**config.mk**
```make
export PLATFORM = ihp-sg13g2
export DESIGN_NAME = mem_arbiter
export DESIGN_NICKNAME = d
export VERILOG_FILES = /design/src/rtl/mem_arbiter.sv
export SDC_FILE = /design/constraint.sdc
export NUM_CORES = 1
export LEC_CHECK = 0
export BUFFER_PORTS_ARGS = -buffer_cell sg13g2_buf_4
export CAP_MARGIN = 20
export CORE_ASPECT_RATIO = 0.9
export CORE_UTILIZATION = 49
export CTS_BUF_LIST = sg13g2_buf_16
export DETAILED_ROUTE_END_ITERATION = 10
export GPL_TIMING_DRIVEN = 0
export MAX_ROUTING_LAYER = Metal4
export PLACE_DENSITY = 0.91
export SYNTH_ARGS = -nofsm -noshare
export SYNTH_HDL_FRONTEND = slang
export SYNTH_SLANG_ARGS = --single-unit
```
**constraint.sdc**
```tcl
create_clock -name clk -period 1.2 [get_ports clk]
set_input_delay 0 -clock clk [delete_from_list [all_inputs] [get_ports clk]]
set_output_delay 0 -clock clk [all_outputs]
set_load 0.005 [all_outputs]
```
**src/rtl/mem_arbiter.sv**
```systemverilog
// N-port cacheline arbiter in front of physical memory: one granted transaction at a time, registered commands.
// Define ARBITER_FIXED_PRIO_EN for lowest-index-wins priority; default build is round-robin.
module mem_arbiter #(
  parameter int NUM_PORTS = 2,
  parameter int s_offset  = 4,
  parameter int size      = (2**s_offset)*8
) (
  input  logic                      clk,
  input  logic                      rst,
  input  logic [NUM_PORTS*32-1:0]   req_address,
  input  logic [NUM_PORTS-1:0]      req_read,
  input  logic [NUM_PORTS-1:0]      req_write,
  input  logic [NUM_PORTS*size-1:0] req_wdata,
  output logic [size-1:0]           req_rdata,
  output logic [NUM_PORTS-1:0]      req_resp,
  input  logic [size-1:0]           pmem_rdata_c,
  input  logic                      pmem_resp_c,
  output logic [31:0]               pmem_address_c,
  output logic                      pmem_read_c,
  output logic                      pmem_write_c,
  output logic [size-1:0]           pmem_wdata_c
);

  localparam int PW = (NUM_PORTS > 1) ? $clog2(NUM_PORTS) : 1;

  typedef enum logic [1:0] {IDLE, BUSY, RESP} state_t;

  state_t                 r_state, w_state_next;
  logic [PW-1:0]          r_grant;
  logic [PW-1:0]          w_winner;
  logic                   w_any;
  logic [NUM_PORTS-1:0]   w_pending;
  logic [31:0]            r_pmem_address;
  logic                   r_pmem_read;
  logic                   r_pmem_write;
  logic [size-1:0]        r_pmem_wdata;
  logic [size-1:0]        r_rdata;
  logic [NUM_PORTS-1:0]   r_resp;

  assign w_pending = req_read | req_write;

`ifdef ARBITER_FIXED_PRIO_EN
  // Scan downward so the lowest pending index is the last one written.
  always_comb begin
    w_winner = '0;
    w_any    = 1'b0;
    for (int i = NUM_PORTS-1; i >= 0; i--) begin
      if (w_pending[PW'(i)]) begin
        w_winner = PW'(i);
        w_any    = 1'b1;
      end
    end
  end
`else
  logic [PW-1:0] r_ptr;
  logic [PW:0]   w_sum;

  // Scan offsets downward from the pointer so the nearest pending port wins.
  always_comb begin
    w_winner = '0;
    w_any    = 1'b0;
    w_sum    = '0;
    for (int off = NUM_PORTS-1; off >= 0; off--) begin
      w_sum = {1'b0, r_ptr} + (PW+1)'(off);
      if (w_sum >= (PW+1)'(NUM_PORTS)) w_sum = w_sum - (PW+1)'(NUM_PORTS);
      if (w_pending[w_sum[PW-1:0]]) begin
        w_winner = w_sum[PW-1:0];
        w_any    = 1'b1;
      end
    end
  end

  always_ff @(posedge clk or negedge rst) begin
    if (!rst) begin
      r_ptr <= '0;
    end else if (r_state == RESP) begin
      r_ptr <= (r_grant == PW'(NUM_PORTS-1)) ? '0 : r_grant + 1'b1;
    end
  end
`endif

  always_ff @(posedge clk or negedge rst) begin
    if (!rst) r_state <= IDLE;
    else      r_state <= w_state_next;
  end

  always_comb begin
    w_state_next = r_state;
    case (r_state)
      IDLE:    if (w_any) w_state_next = BUSY;
      BUSY:    if (pmem_resp_c) w_state_next = RESP;
      RESP:    w_state_next = IDLE;
      default: w_state_next = IDLE;
    endcase
  end

  always_ff @(posedge clk or negedge rst) begin
    if (!rst) begin
      r_grant        <= '0;
      r_pmem_address <= '0;
      r_pmem_read    <= 1'b0;
      r_pmem_write   <= 1'b0;
      r_pmem_wdata   <= '0;
      r_rdata        <= '0;
      r_resp         <= '0;
    end else begin
      case (r_state)
        IDLE: begin
          if (w_any) begin
            r_grant        <= w_winner;
            r_pmem_address <= req_address[w_winner*32 +: 32];
            r_pmem_wdata   <= req_wdata[w_winner*size +: size];
            r_pmem_write   <= req_write[w_winner];
            r_pmem_read    <= ~req_write[w_winner];
          end
        end
        BUSY: begin
          if (pmem_resp_c) begin
            // rdata is only replaced by reads; after a write the old line stays visible.
            if (r_pmem_read) r_rdata <= pmem_rdata_c;
            r_pmem_read    <= 1'b0;
            r_pmem_write   <= 1'b0;
            r_pmem_address <= '0;
            r_pmem_wdata   <= '0;
            r_resp         <= NUM_PORTS'(1) << r_grant;
          end
        end
        default: r_resp <= '0;
      endcase
    end
  end

  assign pmem_address_c = r_pmem_address;
  assign pmem_read_c    = r_pmem_read;
  assign pmem_write_c   = r_pmem_write;
  assign pmem_wdata_c   = r_pmem_wdata;
  assign req_resp       = r_resp;
  assign req_rdata      = (r_state == RESP) ? r_rdata : '0;

endmodule

```
==> run summary, run 1 <==
The flow did not finish. Buffers placed on the I/O ports in this run total 746. The row count is 58. The sequential element share of the synthesized area came out at 0.5456. The horizontal die dimension came out at 280.5 um. In the synthesized netlist the dominant register cell turns out to be sg13g2_dfrbpq_1.

The distinct cell type count of the synthesized netlist is 21. The initial utilization of the core area, before any placement, comes to 0.4952. After legalization and detailed placement, the total HPWL measured 87380 um. The worst setup slack before clock tree synthesis is -0.9499 ns. The most common cell in the synthesized netlist is sg13g2_nand3_1. The average size of a mapped cell came out at 18.97 sq um. At the end of routability-driven placement, the weighted congestion stood at 0.8699. By count the netlist is led by 323 x sg13g2_nand3_1, 320 x sg13g2_nand4_1, 296 x sg13g2_dfrbpq_1. The clock tree root buffer cell is sg13g2_buf_16. The number of H-tree levels is 3. The gate count after technology mapping came out at 1401. Of the post-synthesis cell area, the dominant cell type holds 0.5456. No sink is reached through more buffers than the 3 on the longest clock path.

The register bit total from synthesis is 296. The area of the mapped netlist came out at 26580 sq um. The tool reported: "[ERROR DPL-0038] Utilization greater than 100%, impossible to legalize". The number of nets in the synthesized netlist is 1856.

It got as far as global routing (5_1_grt) and failed there. The number of I/O pins came out at 747. Clock tree synthesis inserted a total of 46 buffers.

After the last repair the worst path ends at a register input. The vertical extent of the die came out at 255.9 um. The sink count of the clock tree is 296.

The largest net degree at the start of global routing is 9. The count of warnings emitted by yosys came out at 1. After synthesis, the cell types taking the most area are sg13g2_dfrbpq_1 55%, sg13g2_nand4_1 13%, sg13g2_nand3_1 11%. Of all cell types, the one taking the most synthesized area is sg13g2_dfrbpq_1. After global-route timing repair, the worst endpoint was pmem_address_c[6]$_DFFE_PN0P_/D.

The placed instances occupy a cell area of 39000 sq um.
what timing repair did:
action | in CTS
endpoints found under the setup margin | 394
hold buffers | 448
hold endpoints to repair | 291
pin swaps | 31
setup buffers | 23
resized for setup | 375
metrics by stage:
step           hold slack, ns  std cells
3_3_place_gp           0.1939       2147
2_1_floorplan         0.09701       1401
4_1_cts             0.0007485       2885
3_5_place_dp           0.1963       2367
cells by family after synthesis:
family	Yosys count	share of synthesized area
multiplexers	129	0.08807
AO/OA/AOI/OAI	9	0.003209
flip-flops	296	0.5456
buffers and inverters	178	0.07230
AND/OR/NAND/NOR	789	0.2908
==> run 2: changes to the inputs <==
- CORE_ASPECT_RATIO: 0.9 -> not set
- CORE_UTILIZATION: 49 -> 34
- CTS_BUF_LIST: sg13g2_buf_16 -> not set
- MAX_ROUTING_LAYER: Metal4 -> not set
- PLACE_DENSITY: 0.91 -> not set
- PLACE_DENSITY_LB_ADDON: not set -> 0.15
==> run summary, run 2 <==
The worst path required time is 1.35 ns. Once detail routing completed, the nets flagged for antenna violations numbered 0. The number of I/O pins is 747 (unchanged). Measured against its own limit, the worst slew margin works out to 0.8896. The area of the mapped netlist came out at 26580 sq um (unchanged). The count of routing violations after the opening detailed-route iteration came out at 1537. The distinct cell type count of the synthesized netlist came out at 21 (unchanged). The net count of the finished layout is 3370. The synthesis-to-finish area growth is 100.2%. The detailed placer's ending HPWL is 85940 um (was 87380 um). The leakage power figure came out at 2235 nW. The max capacitance violation total is 0.

The final critical-path required period came out at 1.385 ns. The cell count after placement is 2366 (was 2367). The placer's final routability congestion estimate is 0.6331 (was 0.8699). The overall routed net length came out at 122000 um. The initial cell density of the core is 0.3454 (was 0.4952). The area fraction of the dominant cell type after synthesis is 0.5456 (unchanged).

The slew at the pin closest to its max-slew limit came out at 0.2769 ns. The sink count of the clock tree came out at 296 (unchanged). Outcome: finished, violations left (was did not finish). The TritonCTS clock tree is built. The net count after synthesis is 1856 (unchanged). The number of fill cells in the layout came out at 3140. The worst clock skew is 0.006479 ns. The wire length of the first global-routing pass came out at 168400 um.

The fmax is 721.9 MHz. Synth area leaders: sg13g2_dfrbpq_1 55%, sg13g2_nand4_1 13%, sg13g2_nand3_1 11% (unchanged). The gate count after technology mapping came out at 1401 (unchanged). In the finished design, the share of the clock period the worst path needs comes to 1.154. Walking the worst path, the cells encountered are nor2b_2 > buf_1 > buf_1 > buf_1 > buf_1 > buf_1 > buf_1 > buf_1 > buf_1 > buf_1 > buf_1 > buf_1 > buf_1 > nand2b_1 > nand2_1.

The final instance count without filler cells is 2916. The footprint of the multi-input gates is 10190 sq um. On the critical path, the stage with the largest delay is an instance of sg13g2_dfrbpq_2. Dividing the detail-routed wire length by the instance count gives 41.82 um.

The worst hold path belongs to the class in -> reg. Most instantiated cells after synthesis: 323 x sg13g2_nand3_1, 320 x sg13g2_nand4_1, 296 x sg13g2_dfrbpq_1 (unchanged). The most common cell in the synthesized netlist is sg13g2_nand3_1 (unchanged). The horizontal die dimension came out at 314.6 um (was 280.5 um). The number of max-slew violations in the final report is 0. The total global routing overflow is 0.

The clock network latency to the later pin of the worst-skew pair is 0.27 ns. The checks that failed: negative setup slack. The peak supply drop came out at 38790 uV.

The primary flip-flop cell chosen by synthesis mapping was sg13g2_dfrbpq_1 (unchanged). After layout, the worst setup slack is -0.1853 ns. The number of buffers inserted during clock tree synthesis is 46 (unchanged). The library cells used most frequently in the layout, excluding fill and tap cells, are 743 x sg13g2_buf_4, 451 x sg13g2_dlygate4sd3_1, 323 x sg13g2_nand3_1. The number of buffers added on ports came out at 746 (unchanged). The clock tree root buffer cell was sg13g2_buf_16 (unchanged).

The worst setup path is launched from a register. The clock tree buffer depth came out at 3 (unchanged). The number of H-tree levels came out at 3 (unchanged).

The total core area came out at 76950 sq um. Across every metal layer, demand over resource in global routing totals 0.1536. The post-detailed-route DRC marker count is 0. The die footprint is 98960 sq um. The biggest area consumer among synthesized cells is sg13g2_dfrbpq_1 (unchanged). The tap cell count came out at 0.

The average size of a mapped cell was 18.97 sq um (unchanged). The number of iterations in the first detailed-routing pass came out at 5. The register bit total from synthesis came out at 296 (unchanged). The number of antenna diodes in the final layout is 0. The area of all sequential standard cells came out at 14500 sq um. The number of global-route vias before repair is 19150. The count of endpoints failing setup in the final report is 282. The vertical extent of the die is 314.6 um (was 255.9 um). Detailed routing inserted a total of 18940 vias. The sequential element share of the synthesized area is 0.5456 (unchanged). The cell repeated most along the worst path is sg13g2_buf_1. The max-fanout violation count is 0. The number of hold violations in the final report is 0. The clock-pin transition on the worst setup and hold timing paths came out at 0.03 ns.

The count of warnings emitted by yosys was 1 (unchanged). Entering global routing, the biggest net connects 9 pins. The number of antenna violations at the first check in global routing is 0. STA classifies the critical path endpoint as a register. In the routed layout, each cell is associated on average with a via count of 6.497. The total power per unit cell area came out at 996.4 nW/um^2. The sum of internal, switching and leakage power came out at 0.05303 W. Leaving out fill and tap cells, the most frequent cell in the layout is sg13g2_buf_4. The critical path data arrival time came out at 1.54 ns. The longest individual stage delay on the worst path came out at 0.19 ns.

The sum of negative setup slack is -12.83 ns. The critical path is of the reg -> reg type. The share of post-route cells with drive strength above 1 is 0.3714. In this run the worst path has a maximum fanout of 4. The row count is 73 (was 58). The worst setup slack before clock tree synthesis came out at -1.061 ns (was -0.9499 ns). Setup repair after global routing could not meet its margin everywhere.
[run 2: layout make-up]
cell class	instances	area share
timing repair buffer	1468	0.4336
sequential	296	0.2725
multi-input combinational	927	0.1915
buffer	172	0.06017
clock buffer	49	0.04176
inverter	4	0.0004432
[run 2: routing by layer]
metal | vias to the layer above | track usage | wire (um)
Metal5 | - | 0 | 152
Metal4 | 32 | 0.01327 | 8416
Metal3 | 1082 | 0.2434 | 54300
Metal2 | 9273 | 0.3704 | 59090
Metal1 | 8557 | - | -
[run 2: power breakdown]
group,internal (W),switching (W),total [W]
Clock,0.00594,0.00319,0.00914
Sequential,0.0198,0.00170,0.0215
Combinational,0.0133,0.00909,0.0223
Total,0.0390,0.0140,0.0530
[run 2: final timing paths]
check | startpoint | end | slack, ns | cells after the start
setup reg to reg | r_state[0] | r_state[0] | -0.19 | 15
min in group asynchronous | rst | r_rdata[79] | 0.34 | 3
max in group asynchronous | rst | pmem_wdata_c[38] | 0.08 | 6
setup / recovery | r_state[0] | r_state[0] | -0.19 | 15
hold / removal | req_read[0] | pmem_read_c | 0.06 | 4
hold reg to reg | pmem_write_c | pmem_write_c | 0.30 | 2
[run 2: critical path, delay by kind of cell, from the launching register on]
kind                   cells  cell delay (ns)
buffers and inverters     12             0.86
and+or+nand+nor            3             0.22
DFF                        1             0.19
[run 2: what timing repair did]
action / 4_1_cts / 5_1_grt
hold buffers: 451 / 0
gates resized for setup: 370 / 165
pin swaps: 14 / 62
endpoints found under the setup margin: 410 / 400
hold endpoints to repair: 292 / 0
setup buffers: 19 / 33
cloned: 0 / 0
[run 2: kinds of logic (layout without fill, tap and decap cells)]
kind of cell           Yosys count  count (layout)  synth area share
AO/OA/AOI/OAI                    9               9          0.003209
multiplexers                   129             129           0.08807
AND/OR/NAND/NOR                789             789            0.2908
buffers and inverters          178            1693           0.07230
flip-flops                     296             296            0.5456
[run 2: per-stage QoR]
step | area (sq um) | hold WS, ns | utilization
after floorplan | 26580 | 0.09701 | -
after global placement | 37410 | 0.1954 | 0.4861
after detailed placement | 39000 | 0.1952 | 0.5067
after CTS | 51360 | 0.008477 | 0.6675
after global routing | 53220 | 0.03908 | 0.6916
final | 53220 | 0.06064 | 0.6916
(Power assumes the default switching activity.)
==> run 3: changes to the inputs <==
- CORE_MARGIN: not set -> 35
- GPL_ROUTABILITY_DRIVEN: not set -> 0
- clock period: 1.2 -> 1.4 ns (I/O delays scaled with it)
==> run summary, run 3 (synthesized netlist as in run 2, its figures left out) <==
The post-route clock period utilization came out at 0.9785 (was 1.154). The net count of the finished layout is 3321 (was 3370). The final non-filler cell area is 49470 sq um (was 53220 sq um). The number of max-slew violations in the final report is 0 (unchanged). The most frequent standard cell in the layout excluding fill and tap cells is sg13g2_buf_4 (unchanged). The global routing usage summed across all routing layers came out at 0.1379 (was 0.1536). The share of post-route cells with drive strength above 1 was 0.3457 (was 0.3714). The worst clock skew came out at 0.005159 ns (was 0.006479 ns). The number of antenna repair diodes came out at 0 (unchanged). Commonest non-fill, non-tap cells in the layout: 771 x sg13g2_buf_4, 449 x sg13g2_dlygate4sd3_1, 323 x sg13g2_nand3_1 (was 743 x sg13g2_buf_4, 451 x sg13g2_dlygate4sd3_1, 323 x sg13g2_nand3_1). The maximum fanout encountered on the critical timing path came out at 8 (was 4). The worst path required time was 1.55 ns (was 1.35 ns). The number of hold violations in the final report is 0 (unchanged). The row count came out at 73 (unchanged). The max-fanout violation count is 0 (unchanged). The peak supply drop is 14030 uV (was 38790 uV). The critical setup path kind is reg -> reg (unchanged). The clock tree buffer depth came to 3 (unchanged).

The total power per unit cell area is 851.6 nW/um^2 (was 996.4 nW/um^2). The leakage power figure came to 2352 nW (was 2235 nW). The wire length the detailed router placed on Metal2 was 63600 um (was 59090 um). The detailed placer's ending HPWL came out at 103900 um (was 85940 um). The clock network latency to the later pin of the worst-skew pair came out at 0.28 ns (was 0.27 ns). The count of endpoints failing setup in the final report came out at 0 (was 282). The remaining antenna violation count is 0 (unchanged). The core utilization of the finished layout is 0.6418 (was 0.6916).

The wire length of the first global-routing pass is 181800 um (was 168400 um). The number of buffers added on ports is 746 (unchanged). The average vias per placed instance is 6.537 (was 6.497). The number of iterations in the first detailed-routing pass came out at 5 (unchanged). The clock tree root buffer cell is sg13g2_buf_16 (unchanged). The tightest slew margin relative to the limit was 0.8626 (was 0.8896). The die footprint is 122200 sq um (was 98960 sq um). The critical path data arrival time was 1.52 ns (was 1.54 ns). The number of global-route vias before repair is 19170 (was 19150). The total core area is 77090 sq um (was 76950 sq um). The total number of vias is 18740 (was 18940).

Outcome: finished clean (was finished, violations left). The slew at the pin closest to its max-slew limit is 0.3444 ns (was 0.2769 ns). The clock-pin transition on the worst setup and hold timing paths came out at 0.03 ns (about the same). The final critical-path required period is 1.370 ns (was 1.385 ns). The tap cell count is 0 (unchanged). The synthesis-to-finish area growth was 86.14% (was 100.2%).

The sink count of the clock tree came to 296 (unchanged). The sum of Metal4 wire segment lengths after detailed routing is 8917 um (was 8416 um). The critical path launch point type was a register (unchanged).

The post-detailed-route DRC marker count came out at 0 (unchanged). The fmax is 729.9 MHz (was 721.9 MHz). The number of H-tree levels came out at 3 (unchanged). The number of I/O pins is 747 (unchanged). The number of fill cells in the layout came out at 3433 (was 3140). The count of routing violations after the opening detailed-route iteration is 1494 (was 1537). The max capacitance violation total came out at 0 (unchanged). The detailed-route wire length per cell came out at 47.23 um (was 41.82 um). The total global routing overflow came out at 0 (unchanged). The sum of negative setup slack was 0 ns (was -12.83 ns). The number of antenna violations at the first check in global routing is 1 (was 0). The largest net degree at the start of global routing came out at 9 (unchanged). The sum of internal, switching and leakage power is 0.04213 W (was 0.05303 W). The vertical extent of the die came out at 349.6 um (was 314.6 um). The overall routed net length is 135400 um (was 122000 um). The type of the tightest min-delay check is in -> reg (unchanged).

The kind of end point of the critical path is a register (unchanged). The TritonCTS clock tree is built (unchanged). The minimum hold slack is 0.06147 ns (was 0.06064 ns).

The placed instance area came out at 39000 sq um (unchanged). The horizontal die dimension was 349.6 um (was 314.6 um). The Metal3 wire length came to 62740 um (was 54300 um). The number of buffers inserted during clock tree synthesis came to 46 (unchanged). The initial cell density of the core came out at 0.3448 (was 0.3454).
-- run 3: cell count changes in the layout (fill, tap and decap cells not counted), sizes merged --
cell	change
dlygate4sd3	-2
buf	-47
-- run 3: final timing paths --
kind	start	end	slack [ns]	cells after the start
worst max-delay path	r_state[1]	pmem_wdata_c[22]	0.03	7
worst min-delay path	req_read[0]	pmem_write_c	0.06	4
worst max register to register	r_state[1]	pmem_wdata_c[22]	0.03	7
worst min register to register	r_state[1]	req_resp[1]	0.28	1
max in group asynchronous	rst	pmem_wdata_c[32]	0.27	5
min in group asynchronous	rst	req_resp[1]	0.20	2
-- run 3: critical path: stages, from the launching register on --
cell             delay (ns)
sg13g2_dfrbpq_2        0.20
sg13g2_nor2_1          0.07
sg13g2_buf_4           0.13
sg13g2_buf_2           0.13
sg13g2_buf_1           0.13
sg13g2_buf_1           0.22
sg13g2_nand4_1         0.25
sg13g2_nand3_1         0.10
-- run 3: layer usage --
| layer | global-route usage | share of wire |
|---|---|---|
| Metal5 | 0 | 0.0010 |
| Metal4 | 0.01453 | 0.066 |
| Metal2 | 0.3191 | 0.47 |
| Metal3 | 0.2275 | 0.46 |
-- run 3: timing repair --
item | CTS | global route
hold endpoints to repair | 291 | 0
hold buffers | 449 | 0
gates resized for setup | 123 | 76
setup buffers | 1 | 2
pin swaps | 2 | 19
endpoints found under the setup margin | 371 | 318
-- run 3: report_power, final --
part	internal, W	switching [W]	total [W]
combinational	0.00827	0.00749	0.0158
clock	0.00509	0.00278	0.00788
sequential	0.0170	0.00148	0.0185
-- run 3: layout make-up --
type | count | area [sq um] | share of cell area
multi-input combinational | 927 | 10170 | 0.2055
clock buffer | 49 | 2223 | 0.04493
sequential | 296 | 14500 | 0.2932
timing repair buffer | 1417 | 20480 | 0.4141
buffer | 174 | 2072 | 0.04188
inverter | 4 | 21.77 | 0.0004401
-- run 3: stage by stage --
step / setup slack, ns / std cells
final: 0.03003 / 2867
after CTS: 0.002434 / 2865
after global routing: -0.009480 / 2867
after floorplan: 0.3695 / 1401
after detailed placement: -0.7818 / 2366
after global placement: -0.9241 / 2147
